$ cat src/rtl/mem_port_sched.sv
// mem_port_sched: single-port memory scheduler shared by instruction fetch (IF)
// and data access (EX) of the 16-bit 3-stage pipeline.
//
// One access is granted at a time. The access holds the memory port for MEM_LAT
// cycles (WAIT) and then pulses the owner's valid for one cycle (RESP). At least
// one IDLE cycle separates accesses. All state updates on the falling clock edge,
// matching the pipeline registers.
//
// Ports:
//   clock, reset          falling-edge clock, asynchronous active-high reset
//   if_req/if_addr        fetch request (level, held until if_valid) and byte address
//   ex_req/ex_we/ex_addr/ex_wdata
//                         data request (level, held until ex_valid), store flag,
//                         byte address and store data
//   mem_rdata             read data from the memory array
//   mem_en/mem_we/mem_addr/mem_wdata
//                         memory port; mem_addr is a word address (byte addr >> 1)
//   if_valid/if_rdata     fetch completion pulse and fetched instruction
//   ex_valid/ex_rdata     load/store completion pulse and load data
//   stall                 freeze PC/IFID/IDEX while any request is unserved
module mem_port_sched #(
  parameter int MEM_LAT = 2,
  parameter int MAX_RUN = 3,
  parameter int ADDR_W  = 10
) (
  input  logic              clock,
  input  logic              reset,
  input  logic              if_req,
  input  logic [15:0]       if_addr,
  input  logic              ex_req,
  input  logic              ex_we,
  input  logic [15:0]       ex_addr,
  input  logic [15:0]       ex_wdata,
  input  logic [15:0]       mem_rdata,
  output logic              mem_en,
  output logic              mem_we,
  output logic [ADDR_W-1:0] mem_addr,
  output logic [15:0]       mem_wdata,
  output logic              if_valid,
  output logic [15:0]       if_rdata,
  output logic              ex_valid,
  output logic [15:0]       ex_rdata,
  output logic              stall
);

  localparam logic [2:0] LAT_INIT = 3'(MEM_LAT);
  localparam logic [2:0] RUN_LIM  = 3'(MAX_RUN);
  localparam logic [2:0] RUN_SAT  = 3'd7;

  typedef enum logic [1:0] {
    S_IDLE = 2'd0,
    S_WAIT = 2'd1,
    S_RESP = 2'd2
  } state_t;

  state_t              state_q, state_d;
  logic                owner_ex_q, owner_ex_d;
  logic                we_q, we_d;
  logic [ADDR_W-1:0]   addr_q, addr_d;
  logic [15:0]         wdata_q, wdata_d;
  logic [2:0]          cnt_q, cnt_d;
  logic [2:0]          run_q, run_d;
  logic [15:0]         if_rdata_q, if_rdata_d;
  logic [15:0]         ex_rdata_q, ex_rdata_d;
  logic                grant_ex;

  // Byte-lane bit 0 and the bits above the array size are intentionally dropped.
  logic unused_addr_bits;
  assign unused_addr_bits = ^{if_addr[15:ADDR_W+1], if_addr[0],
                              ex_addr[15:ADDR_W+1], ex_addr[0]};

  // Consecutive-EX-grant counter saturates rather than wrapping, so a long EX
  // burst can never make IF look un-starved again.
  function automatic logic [2:0] run_sat_inc(input logic [2:0] v);
    return (v == RUN_SAT) ? v : v + 3'd1;
  endfunction

  always_comb begin
    state_d    = state_q;
    owner_ex_d = owner_ex_q;
    we_d       = we_q;
    addr_d     = addr_q;
    wdata_d    = wdata_q;
    cnt_d      = cnt_q;
    run_d      = run_q;
    if_rdata_d = if_rdata_q;
    ex_rdata_d = ex_rdata_q;
    grant_ex   = 1'b0;

    case (state_q)
      S_IDLE: begin
        if (if_req || ex_req) begin
          // EX normally wins; IF is forced once EX has taken MAX_RUN grants
          // in a row while a fetch was waiting.
          grant_ex   = ex_req && ((run_q < RUN_LIM) || !if_req);
          owner_ex_d = grant_ex;
          if (grant_ex) begin
            addr_d  = ex_addr[ADDR_W:1];
            we_d    = ex_we;
            wdata_d = ex_wdata;
            run_d   = if_req ? run_sat_inc(run_q) : 3'd0;
          end else begin
            addr_d  = if_addr[ADDR_W:1];
            we_d    = 1'b0;
            run_d   = 3'd0;
          end
          cnt_d   = LAT_INIT;
          state_d = S_WAIT;
        end
      end
      S_WAIT: begin
        cnt_d = cnt_q - 3'd1;
        if (cnt_q == 3'd1) begin
          // Stores leave ex_rdata untouched.
          if (owner_ex_q) begin
            if (!we_q) begin
              ex_rdata_d = mem_rdata;
            end
          end else begin
            if_rdata_d = mem_rdata;
          end
          state_d = S_RESP;
        end
      end
      S_RESP: begin
        state_d = S_IDLE;
      end
      default: begin
        state_d = S_IDLE;
      end
    endcase
  end

  always_ff @(negedge clock or posedge reset) begin
    if (reset) begin
      state_q    <= S_IDLE;
      owner_ex_q <= 1'b0;
      we_q       <= 1'b0;
      addr_q     <= '0;
      wdata_q    <= '0;
      cnt_q      <= 3'd0;
      run_q      <= 3'd0;
      if_rdata_q <= '0;
      ex_rdata_q <= '0;
    end else begin
      state_q    <= state_d;
      owner_ex_q <= owner_ex_d;
      we_q       <= we_d;
      addr_q     <= addr_d;
      wdata_q    <= wdata_d;
      cnt_q      <= cnt_d;
      run_q      <= run_d;
      if_rdata_q <= if_rdata_d;
      ex_rdata_q <= ex_rdata_d;
    end
  end

  // Port controls decode straight from state so reset drops them immediately.
  assign mem_en    = (state_q == S_WAIT);
  assign mem_we    = (state_q == S_WAIT) && owner_ex_q && we_q;
  assign mem_addr  = addr_q;
  assign mem_wdata = wdata_q;
  assign if_valid  = (state_q == S_RESP) && !owner_ex_q;
  assign ex_valid  = (state_q == S_RESP) && owner_ex_q;
  assign if_rdata  = if_rdata_q;
  assign ex_rdata  = ex_rdata_q;
  assign stall     = (if_req && !if_valid) || (ex_req && !ex_valid);

endmodule

$ cat config.mk
export PLATFORM = asap7
export DESIGN_NAME = mem_port_sched
export DESIGN_NICKNAME = d
export VERILOG_FILES = /design/src/rtl/mem_port_sched.sv
export SDC_FILE = /design/constraint.sdc
export NUM_CORES = 1
export LEC_CHECK = 0
export BUFFER_PORTS_ARGS = -buffer_cell BUFx2_ASAP7_75t_R
export CORE_ASPECT_RATIO = 0.7
export CORE_MARGIN = 2.5
export CORE_UTILIZATION = 45
export CORNER = BC
export DETAILED_ROUTE_END_ITERATION = 10
export PLACE_DENSITY = 0.81
export SYNTH_ARGS = -nofsm -noshare
export SYNTH_HDL_FRONTEND = slang
export SYNTH_SLANG_ARGS = --single-unit
export TNS_END_PERCENT = 5
$ cat constraint.sdc
# times in ps, capacitances in fF
create_clock -name clock -period 177 [get_ports clock]
set_input_delay 26.55 -clock clock [delete_from_list [all_inputs] [get_ports clock]]
set_output_delay 26.55 -clock clock [all_outputs]
set_load 2 [all_outputs]
$ cat asap7_excerpts/config.mk
# From asap7/config.mk (excerpt)
# A value set with ?= is a default, which the design's own settings replace.
export DONT_USE_CELLS          = *x1p*_ASAP7* *xp*_ASAP7*
export DONT_USE_CELLS          += SDF* ICG*
export IO_PLACER_H             ?= M4
export IO_PLACER_V             ?= M5
export PLACE_DENSITY ?= 0.60
export MIN_ROUTING_LAYER       ?= M2
export MIN_CLK_ROUTING_LAYER   ?= M4
export MAX_ROUTING_LAYER       ?= M7
$ cat asap7_excerpts/tech.lef
# From asap7/lef/asap7_tech_1x_201209.lef (excerpt)
LAYER M1
  TYPE ROUTING ;
  DIRECTION VERTICAL ;
  PITCH 0.036 ;
  WIDTH 0.018 ;
END M1
LAYER M2
  TYPE ROUTING ;
  DIRECTION HORIZONTAL ;
  WIDTH 0.018 ;
  PITCH 0.045 0.036 ;
END M2
LAYER M3
  TYPE ROUTING ;
  DIRECTION VERTICAL ;
  PITCH 0.036 ;
  WIDTH 0.018 ;
END M3
LAYER M4
  TYPE ROUTING ;
  DIRECTION HORIZONTAL ;
  PITCH 0.048 ;
  WIDTH 0.024 ;
END M4
LAYER M5
  TYPE ROUTING ;
  DIRECTION VERTICAL ;
  PITCH 0.048 ;
  WIDTH 0.024 ;
END M5
LAYER M6
  TYPE ROUTING ;
  DIRECTION HORIZONTAL ;
  PITCH 0.064 ;
  WIDTH 0.032 ;
END M6
LAYER M7
  TYPE ROUTING ;
  DIRECTION VERTICAL ;
  PITCH 0.064 ;
  WIDTH 0.032 ;
  TYPE ROUTING ;
  DIRECTION VERTICAL ;
END M7
# From asap7/lef/asap7sc7p5t_28_R_1x_220121a.lef (excerpt)
SITE asap7sc7p5t
  CLASS CORE ;
  SIZE 0.054 BY 0.270 ;
END asap7sc7p5t
$ cat asap7_excerpts/setRC.tcl
# From asap7/setRC.tcl (excerpt)
# kohm/um and fF/um, for estimates until the routed wires are extracted.
set_layer_rc -layer M2 -resistance 4.62311E-02 -capacitance 1.84542E-01
set_layer_rc -layer M3 -resistance 3.63251E-02 -capacitance 1.53955E-01
set_layer_rc -layer M4 -resistance 2.03083E-02 -capacitance 1.89434E-01
set_layer_rc -layer M5 -resistance 1.93005E-02 -capacitance 1.71593E-01
set_layer_rc -layer M6 -resistance 1.18619E-02 -capacitance 1.76146E-01
set_layer_rc -layer M7 -resistance 1.25311E-02 -capacitance 1.47030E-01
set_wire_rc -signal -resistance 3.23151E-02 -capacitance 1.73323E-01
set_wire_rc -clock -resistance 5.13971E-02 -capacitance 1.44549E-01
$ cat asap7_excerpts/cells.lib
/* An excerpt, not the whole library; the values are those that the flow read. It holds, for a
   selection of cell families, the type with the most instances after synthesis of the first run.
   The tables are samples, cut to their first index points. All files have the units and conditions
   of the first. Other cells, attributes and tables are omitted. */
/* asap7/lib/NLDM/asap7sc7p5t_AO_RVT_FF_nldm_211120.lib.gz */
library (asap7sc7p5t_AO_RVT_FF_nldm_211120) {
  delay_model : table_lookup;
  capacitive_load_unit (1,ff);
  leakage_power_unit : "1pW";
  time_unit : "1ps";
  voltage_unit : "1V";
  nom_temperature : 0;
  nom_voltage : 0.77;
  operating_conditions (PVT_0P77V_0C) {
    process : 1;
    temperature : 0;
    voltage : 0.77;
  }
  cell (AO21x1_ASAP7_75t_R) {
    area : 0.08748;
    leakage_power () {
      value : 82.0151;
    }
    pin (Y) {
      direction : output;
      function : "(A1 * A2) + (B)";
    }
    pin (A1) {
      direction : input;
      capacitance : 0.620008;
    }
    pin (A2) {
      direction : input;
      capacitance : 0.634173;
    }
    pin (B) {
      direction : input;
      capacitance : 0.634463;
    }
  }
}
/* asap7/lib/NLDM/asap7sc7p5t_INVBUF_RVT_FF_nldm_220122.lib.gz */
library (asap7sc7p5t_INVBUF_RVT_FF_nldm_211120) {
  cell (INVx1_ASAP7_75t_R) {
    area : 0.04374;
    leakage_power () {
      value : 32.6162;
    }
    pin (Y) {
      direction : output;
      function : "!A";
    }
    pin (A) {
      direction : input;
      capacitance : 0.683716;
    }
  }
}
/* asap7/lib/NLDM/asap7sc7p5t_OA_RVT_FF_nldm_211120.lib.gz */
library (asap7sc7p5t_OA_RVT_FF_nldm_211120) {
  cell (OA21x2_ASAP7_75t_R) {
    area : 0.10206;
    leakage_power () {
      value : 118.393;
    }
    pin (Y) {
      direction : output;
      function : "(A1 * B) + (A2 * B)";
    }
    pin (A1) {
      direction : input;
      capacitance : 0.618357;
    }
    pin (A2) {
      direction : input;
      capacitance : 0.64849;
    }
    pin (B) {
      direction : input;
      capacitance : 0.636321;
    }
  }
}
/* asap7/lib/NLDM/asap7sc7p5t_SEQ_RVT_FF_nldm_220123.lib */
library (asap7sc7p5t_SEQ_RVT_FF_nldm_220123) {
  power_lut_template (passive_power_template_7x1) {
    variable_1 : input_transition_time;
  }
  cell (DFFASRHQNx1_ASAP7_75t_R) {
    area : 0.37908;
    leakage_power () {
      value : 190.671;
    }
    pin (QN) {
      direction : output;
      function : "IQN";
    }
    pin (CLK) {
      direction : input;
      capacitance : 0.503152;
      internal_power () {
        when : "(!D * !RESETN * !SETN * !QN)";
        rise_power (passive_power_template_7x1) {
          index_1 ("5, 10, 20");
          values ( \
            "0.3345, 0.32966, 0.324972" \
          );
        }
      }
    }
    pin (D) {
      direction : input;
      capacitance : 0.623429;
    }
    pin (RESETN) {
      direction : input;
      capacitance : 0.802909;
    }
    pin (SETN) {
      direction : input;
      capacitance : 1.16446;
    }
    ff (IQN,IQNN) {
      clear : "!SETN";
      clocked_on : "CLK";
      next_state : "!D";
      preset : "!RESETN";
    }
  }
}
# Word level (Yosys, flattened, before mapping)
# Index checks and enable logic that the tools add are counted.
# totals
in_bits	69
reg_bits	68
word_cells	54
output_inout_bits	63
# classes
n_bitwise	2
muxes	10
addsub	2
n_lt_le_gt_ge	1
n_reduce_logical	23
n_eq_ne	7
# ops
op	count
$mux W3	4
$mux W10	1
$reduce_and A3 Y1	3
$logic_and A1 B1 Y1	7
$pmux W3 S2	1
$reduce_and A2 Y1	3
$logic_not A1 Y1	4
$mux W2	2
$pmux W2 S2	1
$reduce_and A4 Y1	1
$add A3 B1 Y3 const B	1
$eq A3 B1 Y1 const B	1
$eq A3 B3 Y1 const B	1
$logic_or A1 B1 Y1	3
$lt A3 B2 Y1 const B	1
$ne A3 B3 Y1 const B	1
$sub A3 B1 Y3 const B	1
$eq A2 B1 Y1 const B	1
$eq A2 B2 Y1 const B	1
$logic_not A2 Y1	1
$ne A2 B1 Y1 const B	1
$ne A2 B2 Y1 const B	1
$not A1 Y1	2
$reduce_bool A2 Y1	1
$mux W1	1

# Depth between registers and ports, before layout
# Gate-level depths: netlist of the first run.
# depth
depth_word	5
ltp_mapped	6
ltp_nobuf	4

# The excerpt's cells in the synthesized netlist of the first run
# synth_cell_usage
cell	count	total_area_um2
INVx1	81	3.543
DFFASRHQNx1	67	25.398
OA21x2	52	5.307
AO21x1	45	3.937
types not in the excerpt (21)	83	8.792
all cells	328	46.977

==> results.cfg, run 1 <==
[outcome]
status = complete, but fails checks
violations = setup timing

[drt]
drtIter0Drc = 69
wl_um = 1310
route.vias.total = 4081
post_drt_wl_per_cell_um = 1.89
drt_pre_antenna_iters = 3
antenna_left = 0
viasPerCell = 5.87
drc = 0

[floorplanning]
rows = 30
io_pins = 132
start_util = 0.477
die_area_um2 = 233
die_x_um = 17.2
die_h_um = 13.5
core_area_um2 = 98.4

[setup_path]
cp.required_ps = 150
crit_path_end_kind = output port
critPathArrivalTime_ps = 260
worstSetupPathType = flip-flop to output port
worst_setup_path_start_kind = flip-flop
crit_path_max_fanout = 5
r2r_cells = 9

[sta]
grt_setup_unrepaired = true
hold_viol = 0
final.setup_skew_ps = 4.67
hold_ws_ps = 49.8
final.setup.worst_slack_ps = -109
slew_headroom = 0.855
finalSetupViolCount = 117
final_max_slew_viol_count = 0
worst_pin_slew_ps = 46.3

[final_layout]
syn_to_final_growth_pct = 51.2
diodes = 0
layout-drive-gt1-share = 0.425
mostFrequentLayoutCells = INVx1, BUFx3, DFFASRHQNx1, TIEHIx1, BUFx2
nNetsFinal = 699
layout_commonest_cell = INVx1
multi_input_area_um2 = 16.3
fillers = 514
ff_latch_area_um2 = 25.4

[global_route]
grt_pass1_vias = 4240
grt_remaining_overflow = 0
grt_max_degree = 29
grt_first_pass_wirelength_um = 2020
gr-usage-all-layers = 0.0680

[synth]
avgSynthCellArea_um2 = 0.143
yosysSeqAreaShare = 0.541
ys_types = 25
ys_seq_elements = 67
postSynthCellCount = 328
netlist_area_um2 = 47.0
ys_warn_count = 1

[worst_hold_path]
whs_path_depth = 2
hold_class = flip-flop to flip-flop

[power]
power_w = 0.00401
powerDensity_nw_per_um2 = 56500
peakVddDrop_uv = 12300
p_leak_nw = 36.7

[flow_run]
maxCapViolCount = 0

[clocking]
clockBufferDepth = 2
insertion_delay_ps = 58
ctsHoldBuffers = 0
cts_buffers = 9
htreeDepth = 3
root_buffer = BUFx4
clk_pin_slew_ps = 9
cts_tree = done
cts_sinks = 67

[placed_design]
gp_congestion = 0.542
io_buffers = 119
dp_hpwl_um = 1010
-- cell usage after synthesis --
cell type,n,share of area
INVx1,81,0.075
DFFASRHQNx1,67,0.54
OA21x2,52,0.11
AO21x1,45,0.084
NAND2x1,17,0.032
NOR2x1,11,0.020
OA22x2,11,0.034
BUFx2,9,0.014
BUFx6f,6,0.019
AND2x2,5,0.0093
AND3x1,4,0.0074
BUFx3,2,0.0037
NAND2x2,2,0.0062
OAI21x1,2,0.0050
OAI22x1,2,0.0062
OR2x2,2,0.0037
OR4x2,2,0.0050
AND4x1,1,0.0022
AND4x2,1,0.0025
AND5x2,1,0.0062
AO32x1,1,0.0025
INVx5,1,0.0022
NOR3x1,1,0.0034
OR3x1,1,0.0019
TIEHIx1,1,0.00093
-- worst max-delay path, cell delays in order (launching register included) --
cell         delay [ps]
DFFASRHQNx1          51
INVx1                14
AND3x1               23
OAI22x1              11
BUFx3                16
-- cell type report --
type / count / area share
Sequential cell: 67 / 0.358
Multi-Input combinational cell: 161 / 0.230
Timing Repair Buffer: 176 / 0.217
Inverter: 81 / 0.0511
Clock inverter: 70 / 0.0439
Tie cell: 67 / 0.0413
Clock buffer: 13 / 0.0347
Tap cell: 60 / 0.0246
-- sequential cells by signal, indices dropped and copies added, names as in the netlist --
signal and cells:
cnt_q 3, ex_rdata 16, if_rdata 16, mem_addr 10, mem_wdata 16, owner_ex_q 1, run_q 2, state_q 2
we_q 1
-- metrics by stage --
stage               utilization  cell area [um^2]  TNS (ps)  instances  setup slack, ps
floorplan                     -              49.9     -1347        394            -53.3
global placement          0.651              64.1     -2202        612            -52.2
detailed placement        0.651              64.1     -2291        612            -53.5
CTS                       0.720              70.8     -4439        694             -110
global route              0.722              71.0     -5400        695             -116
finish                    0.722              71.0     -4830        695             -109
-- metal layers --
layer  routed length (um)  vias to the layer above  share of wire  GRT usage
M1                      -                     1569              -          -
M2                    419                     2088           0.32      0.118
M3                    601                      325           0.46      0.131
M4                    181                       99           0.14     0.0492
M5                    109                        0          0.083     0.0381
M6                      0                        0              0          0
M7                      0                        -              0          0
-- what timing repair did --
item / CTS / global route
setup buffers: 0 / 1
setup endpoints to repair: 111 / 123
resized for setup: 67 / 3
pin swaps: 5 / 6
-- path summary, 6_finish.rpt --
check / slack (ps) / from / to
worst max-delay path: -109 / owner_ex_q / stall
worst min-delay path: 50 / mem_addr[4] / mem_addr[4]
worst max register to register: -25 / state_q[0] / ex_rdata[15]
worst min register to register: 50 / mem_addr[4] / mem_addr[4]
max in group asynchronous: 71 / reset / ex_rdata[5]
min in group asynchronous: 61 / reset / if_rdata[13]
-- power by group --
part	leakage, nW	internal, W	switching [W]
clock network	3.49	0.000473	0.000390
logic	25.1	0.00114	0.000865
registers	8.10	0.00102	0.000125
total	36.7	0.00263	0.00138
-- logic make-up after synthesis --
family,Yosys count,share of synthesized area
AO/OA/AOI/OAI,113,0.245
buffers and inverters,99,0.114
flip-flops,67,0.541
AND/OR/NAND/NOR,48,0.0999
other,1,0.000931
(Power assumes the default switching activity.)
==> run 2, diff against run 1 <==
- CORE_ASPECT_RATIO: 0.7 -> 1.4
- CORE_MARGIN: 2.5 -> 1
- PLACE_DENSITY: 0.81 -> 0.79
- clock period: 177 -> 315 ps (I/O delays scaled with it)
==> run 2 against run 1 <==
Compared with the run above:
- the run still ends with setup timing unresolved
- largest power group unchanged
- via count fell by 6.0%
- sequential share of layout area grew 1.9 points
- setup slack better by 51 ps
- first-iteration DRC count up 29%
- register-to-register slack better by 100 ps
- hold slack got worse by 1.3 ps
- routed wire length shrank 22%
==> results.cfg, run 2 (synthesis results as in run 1) <==
[sta]
worst_pin_slew_ps = 108
hold_viol = 0
grt_setup_unrepaired = true
slew_headroom = 0.663
final.setup.worst_slack_ps = -57.7
hold_ws_ps = 48.4
final.setup_skew_ps = 4.29
final_max_slew_viol_count = 0
finalSetupViolCount = 63

[global_route]
grtUsagem2 = 0.157
grt_pass1_vias = 3961
m3_usage = 0.167
grt_use_m4 = 0.0484
grt_remaining_overflow = 0
grt_first_pass_wirelength_um = 1670
busiest_layer = M3
grt_max_degree = 38
gr-usage-all-layers = 0.0866

[placed_design]
placed_cells = 601
place_ws_ps = -5.85
post_dp_cell_area_um2 = 61.2
io_buffers = 119
dp_hpwl_um = 737
gp_congestion = 0.542

[final_layout]
final_cells = 685
finalInstanceArea_um2 = 67.4
layout-drive-gt1-share = 0.389
nNetsFinal = 662
syn_to_final_growth_pct = 43.4
fillers = 564
diodes = 0
mostFrequentLayoutCells = INVx1, BUFx3, DFFASRHQNx1, TIEHIx1, BUFx2
layout_commonest_cell = INVx1

[worst_hold_path]
hp-start = mem_wdata[8]
hold_class = flip-flop to flip-flop
whs_path_depth = 2

[drt]
wl_um = 1020
drc = 0
antenna_left = 0
wl_m4_um = 135
drtIter0Drc = 89
m2_length_um = 319
post_drt_wl_per_cell_um = 1.49
viasPerCell = 5.60
drt_pre_antenna_iters = 3
route.vias.total = 3837
wl_m3_um = 493

[floorplanning]
io_pins = 132
die_h_um = 14.1
rows = 44
start_util = 0.461
die_x_um = 10.6
die_area_um2 = 150
core_area_um2 = 102

[clocking]
cts_sinks = 67
clk_pin_slew_ps = 8
insertion_delay_ps = 56
cts_buffers = 9
ctsHoldBuffers = 0
cts_tree = done
clockBufferDepth = 2
root_buffer = BUFx4
htreeDepth = 3

[setup_path]
startpoint = owner_ex_q
timing.rr.start = state_q[0]
critPathArrivalTime_ps = 325
cp.required_ps = 268
r2r_cells = 6
worst_setup_path_start_kind = flip-flop
worstSetupPathType = flip-flop to output port
crit_path_max_fanout = 5
crit_path_end_kind = output port

[power]
p_int_w = 0.00131
peakVddDrop_uv = 5940
seqPwrFrac = 0.320
p_leak_nw = 32.2
switching_share = 0.355
p_sw_w = 0.000721
power.share.combinational = 0.479
powerDensity_nw_per_um2 = 30200
p_clk_frac = 0.201

[outcome]
violations = setup timing
status = complete, but fails checks

[flow_run]
maxCapViolCount = 0
==> run 2: power groups by stage <==
stage	Sequential (W)	Combinational [W]	Clock, W
2_1_floorplan	0.000646	0.000675	0.0000644
3_3_place_gp	0.000654	0.000887	0.0000644
3_5_place_dp	0.000656	0.000898	0.0000644
4_1_cts	0.000652	0.000979	0.000412
5_1_grt	0.000659	0.00102	0.000438
6_report	0.000651	0.000973	0.000409
==> run 2: per-stage QoR <==
stage	power (W)	util	setup TNS, ps
6_report	0.00203	0.660	-832
5_1_grt	0.00211	0.660	-1197
4_1_cts	0.00204	0.660	-873
3_5_place_dp	0.00162	0.600	-109
3_3_place_gp	0.00161	0.600	-103
2_1_floorplan	0.00139	-	-9.34
==> run 2: worst paths after layout <==
| path | to | slack [ps] |
|---|---|---|
| setup / recovery | stall | -58 |
| hold / removal | mem_wdata[8] | 48 |
| setup reg to reg | ex_rdata[3] | 77 |
| hold reg to reg | mem_wdata[8] | 48 |
| max in group asynchronous | if_rdata[10] | 118 |
| min in group asynchronous | mem_wdata[5] | 168 |
==> run 2: final cells by class <==
| cell class | count | area (um^2) | share of cell area |
|---|---|---|---|
| Inverter | 81 | 3.65 | 0.0541 |
| Sequential cell | 67 | 25.4 | 0.377 |
| Clock inverter | 70 | 3.09 | 0.0459 |
| Clock buffer | 12 | 1.82 | 0.0271 |
| Tie cell | 67 | 2.93 | 0.0435 |
| Timing Repair Buffer | 139 | 11.7 | 0.173 |
| Tap cell | 88 | 2.57 | 0.0381 |
| Multi-Input combinational cell | 161 | 16.2 | 0.241 |
==> run 2: critical path: stages, from the launching register on <==
cell and delay [ps]:
DFFASRHQNx1 50, INVx1 13, AND3x1 23, OAI22x1 9, BUFx3 15
==> run 2: per-layer routing <==
layer / vias up / part of all wire
M7: - / 0
M6: 0 / 0
M5: 0 / 0.068
M4: 81 / 0.13
M3: 280 / 0.48
M2: 1982 / 0.31
M1: 1494 / -
==> run 2: repair_timing <==
item / CTS / global route
endpoints found under the setup margin: 63 / 63
pin swaps: 3 / 0
resized for setup: 66 / 0
setup buffers: 3 / 0
==> run 3, diff against run 2 <==
- clock period: 315 -> 390 ps (I/O delays scaled with it)
==> run 3 against run 2 <==
Compared with the run above:
- the run still ends with setup timing unresolved
- routed wire length down 3.6%
- via count down 4.0%
- cell area down 2.7%
- die area unchanged
- first-iteration DRC count down 42%
- non-clock buffer count down 8
- critical path type unchanged
==> results.cfg, run 3 (synthesis results as in run 1) <==
[outcome]
status = complete, but fails checks
violations = setup timing

[final_layout]
diodes = 0
finalInstanceArea_um2 = 65.5
layout_commonest_cell = INVx1
syn_to_final_growth_pct = 39.5
nNetsFinal = 654
fillers = 601
final_cells = 678
mostFrequentLayoutCells = INVx1, BUFx2, DFFASRHQNx1, TIEHIx1, OA21x2
layout-drive-gt1-share = 0.383

[placed_design]
dp_hpwl_um = 726
placed_cells = 594
io_buffers = 119
gp_congestion = 0.546
post_dp_cell_area_um2 = 60.5

[sta]
final_max_slew_viol_count = 0
worst_pin_slew_ps = 113
grt_setup_unrepaired = true
hold_viol = 0
final.setup_skew_ps = 4.54
finalSetupViolCount = 5
final.setup.worst_slack_ps = -28.9
slew_headroom = 0.648

[clocking]
cts_buffers = 9
insertion_delay_ps = 57
cts_tree = done
ctsHoldBuffers = 0
htreeDepth = 3
clk_pin_slew_ps = 9
root_buffer = BUFx4
clockBufferDepth = 2
cts_sinks = 67

[setup_path]
worst_setup_path_start_kind = flip-flop
timing.rr.end = ex_rdata[5]
cp.required_ps = 332
rrSetupSlack_ps = 167
worstSetupPathType = flip-flop to output port
r2r_cells = 5
crit_path_max_fanout = 4
startpoint = owner_ex_q
cp-endpoint = stall
critPathArrivalTime_ps = 360
timing.rr.start = state_q[0]
crit_path_end_kind = output port

[global_route]
gr-usage-all-layers = 0.0837
grt_max_degree = 36
grt_pass1_vias = 3953
grt_remaining_overflow = 0
grt_first_pass_wirelength_um = 1610

[drt]
viasPerCell = 5.43
wl_um = 981
drtIter0Drc = 52
post_drt_wl_per_cell_um = 1.45
wl_m3_um = 468
wl_m4_um = 117
route.vias.total = 3683
m2_length_um = 312
drt_pre_antenna_iters = 3
drc = 0
antenna_left = 0

[worst_hold_path]
hold_class = flip-flop to flip-flop

[floorplanning]
die_h_um = 14.1
die_area_um2 = 150
start_util = 0.461
rows = 44
core_area_um2 = 102
io_pins = 132
die_x_um = 10.6

[power]
power_w = 0.00156
powerDensity_nw_per_um2 = 23800
peakVddDrop_uv = 4770
p_leak_nw = 29.8

[flow_run]
maxCapViolCount = 0
## run 3: metal layers
layer / share of wire / GRT usage
M7: 0 / 0
M2: 0.32 / 0.150
M3: 0.48 / 0.158
M5: 0.085 / 0.0647
M6: 0 / 0
M4: 0.12 / 0.0441
## run 3: what timing repair did
action                                  CTS  global route
endpoints found under the setup margin    5             5
setup buffers                             2             0
pin swaps                                 2             1
resized for setup                         7             0
## run 3: power by group
| part | internal, W | switching, W | leakage, nW |
|---|---|---|---|
| logic | 0.000381 | 0.000342 | 19.2 |
| clock network | 0.000134 | 0.000176 | 2.51 |
| registers | 0.000461 | 0.0000632 | 8.10 |
## run 3: how the worst min path moves through the flow
stage                     startpoint  endpoint  slack, ps  cells after the start
after floorplan                 we_q      we_q         39                      1
after global placement          we_q      we_q         41                      1
after detailed placement        we_q      we_q         41                      1
after CTS                       we_q      we_q         42                      1
after global routing            we_q      we_q         43                      1
final                           we_q      we_q         42                      1
## run 3: final cells by class
type	count	area (um^2)	area share
Sequential cell	67	25.4	0.388
Timing Repair Buffer	131	10.1	0.154
Tie cell	67	2.93	0.0447
Clock buffer	11	1.39	0.0211
Multi-Input combinational cell	161	16.2	0.248
Inverter	81	3.63	0.0554
Clock inverter	72	3.32	0.0507
Tap cell	88	2.57	0.0392
## run 3: stage by stage
stage,hold slack (ps),utilization,setup WS (ps),TNS (ps)
floorplan,38.9,-,17.2,0
global placement,40.8,0.593,17.3,0
detailed placement,41.3,0.593,15.9,0
CTS,41.8,0.643,-29.3,-123
global route,43.1,0.643,-36.5,-158
finish,42.0,0.643,-28.9,-122
## run 3: critical path, stage by stage, from the launching register on
cell and delay, ps:
DFFASRHQNx1 48, INVx1 13, AND3x1 23, OAI22x1 9
BUFx3 15
